[src/rtl/reg_f_ctx.sv]
// reg_f_ctx: register file with two constant registers (R0 = 0, R1 = all ones),
// an accumulator at R2 and work registers above it. A small FSM saves or restores
// the non-constant registers to/from an internal context stack, one register per cycle.
module reg_f_ctx #(
    parameter  int WIDTH       = 8,
    parameter  int SIZE        = 11,
    parameter  int STACK_DEPTH = 4,
    localparam int AW          = $clog2(SIZE),
    localparam int DW          = $clog2(STACK_DEPTH + 1)
) (
    input  logic             clk,
    input  logic             rst,
    input  logic [AW-1:0]    rf_addr_r1,
    output logic [WIDTH-1:0] rf_data_out1,
    input  logic [AW-1:0]    rf_addr_r2,
    output logic [WIDTH-1:0] rf_data_out2,
    input  logic [AW-1:0]    rf_addr_wr,
    input  logic             rf_data_we,
    input  logic [WIDTH-1:0] rf_data_in,
    input  logic             rf_ctx_push,
    input  logic             rf_ctx_pop,
    output logic             rf_ctx_busy,
    output logic [DW-1:0]    rf_ctx_depth,
    output logic             rf_ctx_full,
    output logic             rf_ctx_empty,
    output logic             rf_ctx_err,
    output logic             rf_acc_zero
);

    localparam int NSAVE  = SIZE - 2;
    localparam int KW     = (NSAVE > 1) ? $clog2(NSAVE) : 1;
    localparam int MWORDS = STACK_DEPTH * NSAVE;
    localparam int MAW    = (MWORDS > 1) ? $clog2(MWORDS) : 1;

    typedef enum logic [1:0] {IDLE, SAVE, RESTORE} state_t;

    state_t           state;
    logic [KW-1:0]    k;
    logic [DW-1:0]    depth;
    logic             err;
    logic [WIDTH-1:0] regs [2:SIZE-1];
    logic [WIDTH-1:0] mem  [0:MWORDS-1];
    logic [WIDTH-1:0] view [0:(2**AW)-1];
    logic [DW-1:0]    base;
    logic [MAW-1:0]   mem_addr;
    logic [WIDTH-1:0] save_data;
    logic [WIDTH-1:0] restore_data;
    logic             last;

    // Full address-space view: constants, live registers, and zero for unmapped addresses
    always_comb begin
        for (int i = 0; i < 2**AW; i++) begin
            view[i] = '0;
        end
        view[1] = '1;
        for (int i = 2; i < SIZE; i++) begin
            view[i] = regs[i];
        end
    end

    assign rf_data_out1 = view[rf_addr_r1];
    assign rf_data_out2 = view[rf_addr_r2];
    assign rf_acc_zero  = (regs[2] == '0);
    assign rf_ctx_busy  = (state != IDLE);
    assign rf_ctx_depth = depth;
    assign rf_ctx_full  = (depth == DW'(STACK_DEPTH));
    assign rf_ctx_empty = (depth == '0);
    assign rf_ctx_err   = err;
    assign last         = (k == KW'(NSAVE - 1));

    // Stack slot for the current step: saves go to the next free context, restores read the top one
    always_comb begin
        base = depth;
        if (state == RESTORE) begin
            base = depth - DW'(1);
        end
        mem_addr     = MAW'(int'(base) * NSAVE + int'(k));
        restore_data = mem[mem_addr];
        save_data    = '0;
        for (int i = 0; i < NSAVE; i++) begin
            if (k == KW'(i)) begin
                save_data = regs[i + 2];
            end
        end
    end

    // Stack storage is deliberately not reset; it is unreachable while depth is zero
    always_ff @(posedge clk) begin
        if (state == SAVE) begin
            mem[mem_addr] <= save_data;
        end
    end

    // Register writes, context FSM, depth tracking and the registered reject pulse
    always_ff @(posedge clk or posedge rst) begin
        if (rst) begin
            state <= IDLE;
            k     <= '0;
            depth <= '0;
            err   <= 1'b0;
            for (int i = 2; i < SIZE; i++) begin
                regs[i] <= '0;
            end
        end else begin
            err <= 1'b0;
            case (state)
                IDLE: begin
                    if (rf_data_we) begin
                        for (int i = 2; i < SIZE; i++) begin
                            if (rf_addr_wr == AW'(i)) begin
                                regs[i] <= rf_data_in;
                            end
                        end
                    end
                    if (rf_ctx_push && rf_ctx_pop) begin
                        err <= 1'b1;
                    end else if (rf_ctx_push) begin
                        if (rf_ctx_full) begin
                            err <= 1'b1;
                        end else begin
                            state <= SAVE;
                            k     <= '0;
                        end
                    end else if (rf_ctx_pop) begin
                        if (rf_ctx_empty) begin
                            err <= 1'b1;
                        end else begin
                            state <= RESTORE;
                            k     <= '0;
                        end
                    end
                end
                SAVE: begin
                    if (rf_ctx_push || rf_ctx_pop) begin
                        err <= 1'b1;
                    end
                    if (last) begin
                        for (int i = 2; i < SIZE; i++) begin
                            regs[i] <= '0;
                        end
                        depth <= depth + DW'(1);
                        state <= IDLE;
                        k     <= '0;
                    end else begin
                        k <= k + KW'(1);
                    end
                end
                RESTORE: begin
                    if (rf_ctx_push || rf_ctx_pop) begin
                        err <= 1'b1;
                    end
                    for (int i = 0; i < NSAVE; i++) begin
                        if (k == KW'(i)) begin
                            regs[i + 2] <= restore_data;
                        end
                    end
                    if (last) begin
                        depth <= depth - DW'(1);
                        state <= IDLE;
                        k     <= '0;
                    end else begin
                        k <= k + KW'(1);
                    end
                end
                default: begin
                    state <= IDLE;
                    k     <= '0;
                end
            endcase
        end
    end

endmodule
[config.mk]
export PLATFORM = ihp-sg13g2
export DESIGN_NAME = reg_f_ctx
export DESIGN_NICKNAME = d
export VERILOG_FILES = /design/src/rtl/reg_f_ctx.sv
export SDC_FILE = /design/constraint.sdc
export NUM_CORES = 1
export LEC_CHECK = 0
export ABC_AREA = 1
export ABC_CLOCK_PERIOD_IN_PS = 2600
export BUFFER_PORTS_ARGS = -buffer_cell sg13g2_buf_2
export CORE_AREA = 18 18 327 330
export CTS_BUF_LIST = sg13g2_buf_2
export CTS_CLUSTER_DIAMETER = 80
export DETAILED_ROUTE_END_ITERATION = 8
export DIE_AREA = 0 0 345 348
export SYNTH_ARGS = -nofsm -noshare
export SYNTH_HDL_FRONTEND = slang
export SYNTH_SLANG_ARGS = --single-unit
export TNS_END_PERCENT = 20
[constraint.sdc]
create_clock -name clk -period 2.6 [get_ports clk]
set_input_delay 0.65 -clock clk [delete_from_list [all_inputs] [get_ports clk]]
set_output_delay 0.65 -clock clk [all_outputs]
set_load 0.005 [all_outputs]
==> results of run 1 <==
[power breakdown]
part / internal (mW) / total [mW] / switching (mW)
sequential: 10.4 / 11.3 / 0.876
clock: 0.453 / 1.72 / 1.26
combinational: 2.69 / 8.35 / 5.66
total: 13.5 / 21.3 / 7.79
[final cells by class]
| class | count | area (um^2) | share of cell area (%) |
|---|---|---|---|
| sequential | 370 | 18100 | 45.0 |
| multi-input combinational | 1706 | 15500 | 38.4 |
| timing repair buffer | 324 | 2860 | 7.10 |
| tie | 288 | 2090 | 5.19 |
| inverter | 195 | 1150 | 2.85 |
| clock buffer | 57 | 517 | 1.28 |
| clock inverter | 7 | 52.6 | 0.131 |
[worst paths after layout]
| check | start | endpoint | slack [ns] | cells after the start |
|---|---|---|---|---|
| worst max register to register | k[2]$_DFFE_PP0P_ | mem[21][1]$_DFFE_PP_ | 0.09 | 8 |
| worst max-delay path | k[2]$_DFFE_PP0P_ | mem[21][1]$_DFFE_PP_ | 0.09 | 8 |
| max in group asynchronous | rst | regs[44]$_DFFE_PP0P_ | 1.57 | 4 |
| worst min register to register | mem[33][2]$_DFFE_PP_ | mem[33][2]$_DFFE_PP_ | 0.30 | 2 |
| worst min-delay path | mem[33][2]$_DFFE_PP_ | mem[33][2]$_DFFE_PP_ | 0.30 | 2 |
| min in group asynchronous | rst | regs[48]$_DFFE_PP0P_ | 0.67 | 3 |
[what timing repair did]
item | CTS | global route
pin swaps | 3 | 9
gates resized for setup | 5 | 49
setup endpoints to repair | 116 | 189
hold endpoints to repair | 0 | 0
setup buffers | 2 | 12
[logic make-up (layout without fill, tap and decap cells)]
| logic type | after synthesis | after routing |
|---|---|---|
| AO/OA/AOI/OAI | 605 | 605 |
| XOR/XNOR | 10 | 10 |
| buffers and inverters | 405 | 583 |
| flip-flops | 370 | 370 |
| multiplexers | 41 | 41 |
| other | 1 | 288 |
| AND/OR/NAND/NOR | 1050 | 1050 |
[cell usage after synthesis, types with 2 or more instances]
| cell | instances |
|---|---|
| buf_2 | 16 |
| inv_1 | 180 |
| nand3_1 | 54 |
| and4_1 | 2 |
| nor4_1 | 4 |
| nand4_1 | 11 |
| inv_8 | 2 |
| dfrbpq_1 | 370 |
| nand2b_1 | 13 |
| a21oi_1 | 194 |
| nor2_2 | 16 |
| nand2_2 | 179 |
| buf_1 | 77 |
| inv_4 | 10 |
| buf_16 | 10 |
| xnor2_1 | 7 |
| inv_2 | 3 |
| mux2_1 | 41 |
| a22oi_1 | 44 |
| nor3_1 | 34 |
| nand2_1 | 465 |
| o21ai_1 | 336 |
| buf_4 | 51 |
| nor2b_1 | 57 |
| nor2b_2 | 8 |
| a21oi_2 | 3 |
| buf_8 | 56 |
| nor2_1 | 188 |
| xor2_1 | 3 |
| a21o_1 | 17 |
| a221oi_1 | 11 |
| and2_1 | 17 |
[sequential cells by signal (all words and copies together) (netlist names)]
name / cells
mem: 288
regs: 72
k: 4
rf_ctx_depth: 3
state: 2
rf_ctx_err: 1
[worst max-delay path: stages, from the launching register on]
cell      delay, ns
dfrbpq_1       0.25
inv_1          0.14
nor2_1         0.09
nand2_1        0.16
nor2_1         0.07
a221oi_1       0.11
nand4_1        1.03
buf_1          0.34
mux2_1         0.17
[layer usage]
metal   GRT usage, %  share of wire [%]
Metal4         0.724                6.5
Metal3          14.6                 44
Metal2          21.0                 49
Metal5        0.0286               0.24
[stage by stage]
step	cell area (um^2)	hold WS, ns	total power [mW]	setup WS (ns)
6_report	40300	0.301	21.3	0.0932
3_5_place_dp	39400	0.280	19.5	-0.158
4_1_cts	40000	0.285	21.1	0.0107
2_1_floorplan	39900	0.265	17.1	0.321
5_1_grt	40300	0.236	22.5	-0.0540
3_3_place_gp	39400	0.276	19.3	-0.0876
==> results.py, run 1 <==
metrics = {
    "status": {
        "status": "finished clean",
    },
    "final_layout": {
        "layout-drive-gt1-share_pct": 14.8,
        "fin_cells": 2947,
        "utilization_pct": 42.1,
        "mostFrequentLayoutCells": "457 x nand2_1, 366 x dfrbpq_1, 336 x o21ai_1, 288 x tiehi, 203 x buf_1",
        "final_common_cell": "nand2_1",
        "final_nets": 2967,
        "n_fill_cell": 6041,
        "area_growth_syn_to_layout_pct": 6.42,
        "diodes": 0,
    },
    "worst_setup_path": {
        "cp-end-kind": "flop",
        "crit_path_max_fanout": 8,
        "required_ns": 3.00,
        "cp_data_arrival_time_ns": 2.91,
        "worstSetupPathType": "flop to flop",
        "worstSetupStartpointType": "flop",
    },
    "logic_synthesis": {
        "netlist.area_leader.share_pct": 47.9,
        "yosys.area_share.simple_pct": 23.2,
        "synth_mux_area_share_pct": 1.97,
        "syn_area_mm2": 0.0379,
        "avgSynthCellArea_um2": 15.3,
        "synth_comb_area_leader": "simple AND/OR/NAND/NOR gates",
        "synth_xor_area_share_pct": 0.383,
        "ys_ff_latch": 370,
        "ys_types": 35,
        "synthTopCellsByArea": "dfrbpq_1 48%, nand2_1 8.9%, o21ai_1 8.1%, nand2_2 5.1%, a21oi_1 4.6%",
        "ys_seq_area_share_pct": 47.9,
        "synth_compound_area_share_pct": 15.1,
        "syn-instance-count": 2482,
        "yosys_warnings": 1,
        "yosys.area.top_type": "dfrbpq_1",
        "synth_flop_cell": "dfrbpq_1",
    },
    "clock_network": {
        "clock-sinks": 370,
        "cts.clk_slew.worst_paths_ns": 0.09,
        "cts_buffers": 57,
        "cts.htree.levels": 3,
        "hold_buffers": 0,
        "clock_latency_ns": 0.54,
        "ctsLongestPathBuffers": 3,
        "tritoncts": "done",
        "root_buffer": "buf_2",
    },
    "floorplanning": {
        "taps": 0,
        "dieArea_mm2": 0.120,
        "die_h_um": 348,
        "rows": 82,
        "die_w_um": 345,
        "coreArea_mm2": 0.0957,
        "io_pins": 49,
        "start_util_pct": 39.6,
    },
    "route": {
        "drt-metal2-wl_um": 41700,
        "wl_metal4_um": 5460,
        "routed_wl_um": 84400,
        "firstDrtPassIters": 5,
        "dr_total_vias": 17700,
        "ant_nets": 0,
        "vias_per_cell": 6.00,
        "drc": 0,
        "wl_metal3_um": 37000,
        "drt_iter0_drc": 1113,
        "routedWlPerCell_um": 28.6,
    },
    "grt": {
        "grt_max_degree": 9,
        "overflow": 0,
        "track_usage_pct": 8.93,
        "grt_pass1_vias": 17600,
        "grt_pass1_wl_um": 126000,
        "antenna_found_initial": 1,
    },
    "sta": {
        "fin_skew_ns": 0.0322,
        "fmax_mhz": 399,
        "period_minus_slack_ns": 2.51,
        "slew_headroom_pct": 49.3,
        "rsz0062_at_grt": "true",
        "drv_fanout": 0,
        "slew_violations": 0,
        "setup_viol": 0,
        "tns_ns": 0,
        "period_share_pct": 96.4,
        "tightest_slew_ns": 1.27,
        "hold_violations": 0,
    },
    "min_path": {
        "hold_class": "flop to flop",
    },
    "place": {
        "port_buffers": 48,
        "gp_congestion": 0.560,
        "place_hpwl_um": 65700,
        "dp_cells": 2869,
    },
    "power_and_ir_drop": {
        "ir_drop_v": 0.0176,
        "p_leak_nw": 3600,
        "cellPowerDensity_mw_per_mm2": 529,
    },
    "job": {
        "drv_cap": 0,
    },
}
Note: power is estimated with default switching activity, not from simulation.
==> run 2: changes to the inputs <==
BUFFER_PORTS_ARGS = default   (was -buffer_cell sg13g2_buf_2)
DONT_BUFFER_PORTS = 1   (was default)
==> run 2 against run 1 <==
  * Critical path depth is 15 higher
  * Clock power is 8% higher
  * First-iteration DRC count is 8.4% higher
  * Worst setup slack better by 0.017 ns
  * Power is 1.1% higher
  * Register-to-register slack better by 0.02 ns
==> results.py, run 2 (synthesis gave the netlist of run 1 again) <==
metrics = {
    "status": {
        "status": "finished clean",
    },
    "final_layout": {
        "diodes": 0,
        "top_regs": "mem: 288 flops, regs: 72 flops, k: 4 flops",
        "final_common_cell": "nand2_1",
        "mostFrequentLayoutCells": "459 x nand2_1, 366 x dfrbpq_1, 336 x o21ai_1, 288 x tiehi, 190 x a21oi_1",
        "final_nets": 2912,
        "n_fill_cell": 5954,
        "layout-drive-gt1-share_pct": 14.2,
        "multi_input_area_mm2": 0.0155,
        "largest_register_ffs": 288,
        "layout.area.seq_mm2": 0.0181,
        "regMostFlops": "mem",
        "stdcell_area_mm2": 0.0401,
        "area_growth_syn_to_layout_pct": 5.94,
    },
    "worst_setup_path": {
        "worstSetupPathType": "flop to flop",
        "ff2ff_path_depth": 23,
        "cp_data_arrival_time_ns": 2.94,
        "worstSetupStartpointType": "flop",
        "rr_startpoint": "state[1]$_DFFE_PP0P_",
        "reg2reg_slack_ns": 0.11,
        "cp-end-kind": "flop",
        "startpoint": "state[1]$_DFFE_PP0P_",
        "crit_path_max_fanout": 8,
        "required_ns": 3.05,
        "worstReg2RegEnd": "regs[64]$_DFFE_PP0P_",
    },
    "grt": {
        "track_usage_pct": 8.99,
        "antenna_found_initial": 1,
        "overflow": 0,
        "grt_pass1_wl_um": 126000,
        "grt_max_degree": 26,
        "grt_pass1_vias": 17300,
    },
    "clock_network": {
        "tritoncts": "done",
        "cts.htree.levels": 3,
        "root_buffer": "buf_2",
        "clock_latency_ns": 0.58,
        "clock-sinks": 370,
        "ctsLongestPathBuffers": 3,
        "cts_buffers": 58,
        "cts.clk_slew.worst_paths_ns": 0.10,
    },
    "route": {
        "drt_iter0_drc": 1206,
        "vias_per_cell": 6.12,
        "routedWlPerCell_um": 29.1,
        "routed_wl_um": 84400,
        "dr_total_vias": 17800,
        "drc": 0,
        "drt-metal2-wl_um": 41700,
        "wl_metal3_um": 37600,
        "ant_nets": 0,
        "firstDrtPassIters": 5,
        "wl_metal4_um": 4900,
    },
    "min_path": {
        "hold_start": "rf_ctx_push",
        "hold_class": "input pin to flop",
        "holdPathStages": 2,
        "whs_endpoint": "state[0]$_DFFE_PP0P_",
    },
    "sta": {
        "slew_headroom_pct": 53.2,
        "setup_viol": 0,
        "hold_violations": 0,
        "setup_slack_ns": 0.110,
        "tns_ns": 0,
        "slew_violations": 0,
        "rsz0062_at_grt": "true",
        "drv_fanout": 0,
        "fmax_mhz": 402,
        "tightest_slew_ns": 1.17,
        "whs_ns": 0.228,
        "period_minus_slack_ns": 2.49,
        "fin_skew_ns": 0.0383,
        "period_share_pct": 95.8,
    },
    "floorplanning": {
        "start_util_pct": 39.6,
        "dieArea_mm2": 0.120,
        "die_h_um": 348,
        "io_pins": 49,
        "taps": 0,
        "coreArea_mm2": 0.0957,
        "rows": 82,
        "die_w_um": 345,
    },
    "power_and_ir_drop": {
        "finalPower_mw": 21.6,
        "cellPowerDensity_mw_per_mm2": 537,
        "p_leak_nw": 3630,
        "ir_drop_v": 0.0134,
    },
    "place": {
        "gp_congestion": 0.517,
        "placed_area_mm2": 0.0390,
        "pre_cts_ws_ns": -0.100,
        "place_hpwl_um": 64800,
        "port_buffers": 0,
    },
    "job": {
        "drv_cap": 0,
    },
}
## run 2: area by class of cell
class	count	share of cell area, %
sequential	370	45.2
multi-input combinational	1706	38.7
tie	288	5.21
clock inverter	10	0.185
clock buffer	65	1.47
timing repair buffer	268	6.38
inverter	195	2.86
## run 2: worst max path at each step
stage | depth (start not counted) | endpoint | slack [ns]
floorplan | 1 | k[0]$_DFFE_PP0P_ | 0.32
global placement | 21 | regs[36]$_DFFE_PP0P_ | -0.07
detailed placement | 21 | regs[52]$_DFFE_PP0P_ | -0.10
CTS | 23 | regs[52]$_DFFE_PP0P_ | 0.001
global route | 23 | regs[64]$_DFFE_PP0P_ | -0.04
finish | 23 | regs[64]$_DFFE_PP0P_ | 0.11
## run 2: metrics by stage
step,util (%),std cells
finish,41.9,2902
global route,41.9,2902
CTS,41.5,2884
detailed placement,40.7,2805
global placement,40.7,2805
floorplan,-,2769
## run 2: worst max-delay path: stages, from the launching register on
cell	delay (ns)
dfrbpq_2	0.26
inv_8	0.03
nor2_2	0.09
nand3_1	0.13
nand3_1	0.13
buf_1	0.12
nand3_1	0.13
nand2_1	0.13
nand3_1	0.15
buf_8	0.14
inv_4	0.06
buf_1	0.13
a21oi_1	0.08
nand2_1	0.07
nor3_1	0.05
buf_2	0.10
nor3_2	0.13
nor2b_1	0.07
nand2_2	0.05
nand2_2	0.05
nand2_2	0.06
buf_1	0.12
nand2_2	0.07
nand2_2	0.03
## run 2: metal layers
metal	track usage [%]	vias to the layer above	share of wire, %
Metal5	0	-	0.19
Metal4	0.267	25	5.8
Metal3	14.6	660	45
Metal2	21.7	8243	49
Metal1	-	8824	-
## run 2: repair_timing
action / in CTS / in global routing
hold endpoints to repair: 0 / 0
pin swaps: 2 / 13
endpoints found under the setup margin: 68 / 255
gates cloned: 0 / 0
setup buffers: 4 / 18
hold buffers: 0 / 0
resized for setup: 6 / 48
## run 2: report_power, final
group	switching (mW)	total, mW	internal (mW)
Clock	1.33	1.85	0.516
Sequential	0.863	11.2	10.4
Combinational	5.63	8.47	2.84
Total	7.82	21.6	13.7
==> run 3: changes to the inputs <==
CORE_AREA = 18 18 252 429   (was 18 18 327 330)
DIE_AREA = 0 0 270 447   (was 0 0 345 348)
==> run 3 against run 2 <==
  * Cell count up 0.48%
  * Clock skew up 0.0087 ns
  * Wire length up 5.1%
  * Clock power down 9%
==> results.py, run 3 (synthesis gave the netlist of run 1 again) <==
metrics = {
    "sta": {
        "setup_viol": 0,
        "period_share_pct": 95.2,
        "rsz0062_at_grt": "true",
        "period_minus_slack_ns": 2.48,
        "setup_slack_ns": 0.124,
        "whs_ns": 0.255,
        "tightest_slew_ns": 0.803,
        "slew_headroom_pct": 68.0,
        "fmax_mhz": 404,
        "fin_skew_ns": 0.0470,
        "slew_violations": 0,
        "hold_violations": 0,
        "drv_fanout": 0,
    },
    "clock_network": {
        "clock-sinks": 370,
        "root_buffer": "buf_2",
        "cts.clk_slew.worst_paths_ns": 0.09,
        "cts_buffers": 56,
        "tritoncts": "done",
        "ctsLongestPathBuffers": 3,
        "cts.htree.levels": 3,
        "clock_latency_ns": 0.55,
    },
    "final_layout": {
        "regMostFlops": "mem",
        "final_nets": 2940,
        "top_regs": "mem: 288 flops, regs: 72 flops, k: 4 flops",
        "utilization_pct": 42.2,
        "diodes": 0,
        "n_fill_cell": 5979,
        "multi_input_area_mm2": 0.0155,
        "final_common_cell": "nand2_1",
        "mostFrequentLayoutCells": "458 x nand2_1, 366 x dfrbpq_1, 336 x o21ai_1, 288 x tiehi, 200 x buf_1",
        "layout.area.seq_mm2": 0.0181,
        "largest_register_ffs": 288,
        "fin_cells": 2916,
        "layout-drive-gt1-share_pct": 13.8,
        "area_growth_syn_to_layout_pct": 6.29,
    },
    "worst_setup_path": {
        "required_ns": 3.02,
        "startpoint": "state[1]$_DFFE_PP0P_",
        "cp_data_arrival_time_ns": 2.90,
        "crit_path_max_fanout": 7,
        "cp-end-kind": "flop",
        "worstSetupStartpointType": "flop",
        "rr_startpoint": "state[1]$_DFFE_PP0P_",
        "worstSetupPathType": "flop to flop",
    },
    "power_and_ir_drop": {
        "p_leak_nw": 3590,
        "switching_power_mw": 7.91,
        "switching_share_pct": 36.6,
        "comb_power_share_pct": 39.9,
        "ir_drop_v": 0.0116,
        "p_int_mw": 13.7,
        "finalPower_mw": 21.6,
        "cellPowerDensity_mw_per_mm2": 538,
        "p_clk_share_pct": 7.8,
        "seq_power_share_pct": 52.3,
    },
    "place": {
        "port_buffers": 0,
        "gp_congestion": 0.578,
        "pre_cts_ws_ns": -0.103,
        "dp_cells": 2831,
        "place_hpwl_um": 71100,
    },
    "floorplanning": {
        "rows": 108,
        "die_w_um": 270,
        "io_pins": 49,
        "dieArea_mm2": 0.121,
        "start_util_pct": 39.7,
        "die_h_um": 447,
        "coreArea_mm2": 0.0954,
        "taps": 0,
    },
    "grt": {
        "grt_max_degree": 26,
        "antenna_found_initial": 1,
        "overflow": 0,
        "grt_pass1_vias": 17600,
        "track_usage_pct": 9.47,
        "grt_pass1_wl_um": 131000,
    },
    "job": {
        "drv_cap": 0,
    },
    "min_path": {
        "hold_start": "rf_ctx_push",
        "hold_class": "input pin to flop",
    },
    "route": {
        "routed_wl_um": 88600,
        "drt_iter0_drc": 1633,
        "ant_nets": 0,
        "firstDrtPassIters": 5,
        "dr_total_vias": 18500,
        "vias_per_cell": 6.35,
        "drc": 0,
        "routedWlPerCell_um": 30.4,
    },
    "status": {
        "status": "finished clean",
    },
}
==> run 3: cell count changes in the layout (fill, tap and decap cells not counted), moves of 5 or more <==
cell | before | now
buf_1 | 182 | 200
buf_4 | 24 | 33
buf_2 | 106 | 98
nor3_1 | 24 | 29
nor3_2 | 10 | 5
==> run 3: worst max-delay path: stages (launching register included) <==
cell and delay, ns:
dfrbpq_2 0.26, inv_8 0.04, nor2_2 0.08, nand3_1 0.14
nand3_1 0.10, buf_2 0.11, nand3_1 0.13, a21oi_2 0.13
nor2_2 0.05, nor2_2 0.08, xnor2_1 0.18, nand3_1 0.12
buf_2 0.13, buf_1 0.14, nor3_1 0.23, nor2b_1 0.09
nand2_2 0.06, nand2_2 0.05, nand2_2 0.05, buf_1 0.13
nand2_2 0.06, nand2_2 0.04
==> run 3: metal layers <==
| layer | routed length, um | global-route usage [%] | up-vias |
|---|---|---|---|
| Metal4 | 11100 | 2.19 | 25 |
| Metal5 | 144 | 0.0228 | - |
| Metal1 | - | - | 8883 |
| Metal3 | 30400 | 11.5 | 975 |
| Metal2 | 47000 | 25.8 | 8627 |
==> run 3: worst paths after layout <==
| kind | slack [ns] | depth (start not counted) | to |
|---|---|---|---|
| min reg2reg | 0.30 | 2 | mem[14][0]$_DFFE_PP_ |
| max | 0.12 | 21 | regs[66]$_DFFE_PP0P_ |
| min in group asynchronous | 0.54 | 1 | regs[39]$_DFFE_PP0P_ |
| min | 0.25 | 2 | state[0]$_DFFE_PP0P_ |
| max reg2reg | 0.12 | 21 | regs[66]$_DFFE_PP0P_ |
| max in group asynchronous | 1.55 | 3 | regs[38]$_DFFE_PP0P_ |
==> run 3: power groups by stage <==
stage	clock [mW]	sequential [mW]	combinational (mW)
2_1_floorplan	0	11.0	6.10
3_3_place_gp	0	11.5	8.14
3_5_place_dp	0	11.5	8.27
4_1_cts	1.70	11.3	8.32
5_1_grt	1.91	11.4	9.48
6_report	1.69	11.3	8.63
==> run 3: layout make-up <==
type | count | share of cell area, %
Clock buffer | 57 | 1.29
Clock inverter | 2 | 0.0406
Inverter | 195 | 2.85
Multi-Input combinational cell | 1706 | 38.4
Sequential cell | 370 | 45.1
Tie cell | 288 | 5.19
Timing Repair Buffer | 298 | 7.13
==> run 3: repair_timing <==
action                     4_1_cts  5_1_grt
hold buffers                     0        0
setup buffers                    0       26
setup endpoints to repair       64      199
resized for setup                4       41
pin swaps                        0       15
==> run 3: through the flow <==
stage,setup TNS (ns),instance area [um^2]
floorplan,0,39900
global placement,-1.70,39300
detailed placement,-2.46,39300
CTS,0,39800
global route,-0.986,40200
finish,0,40200
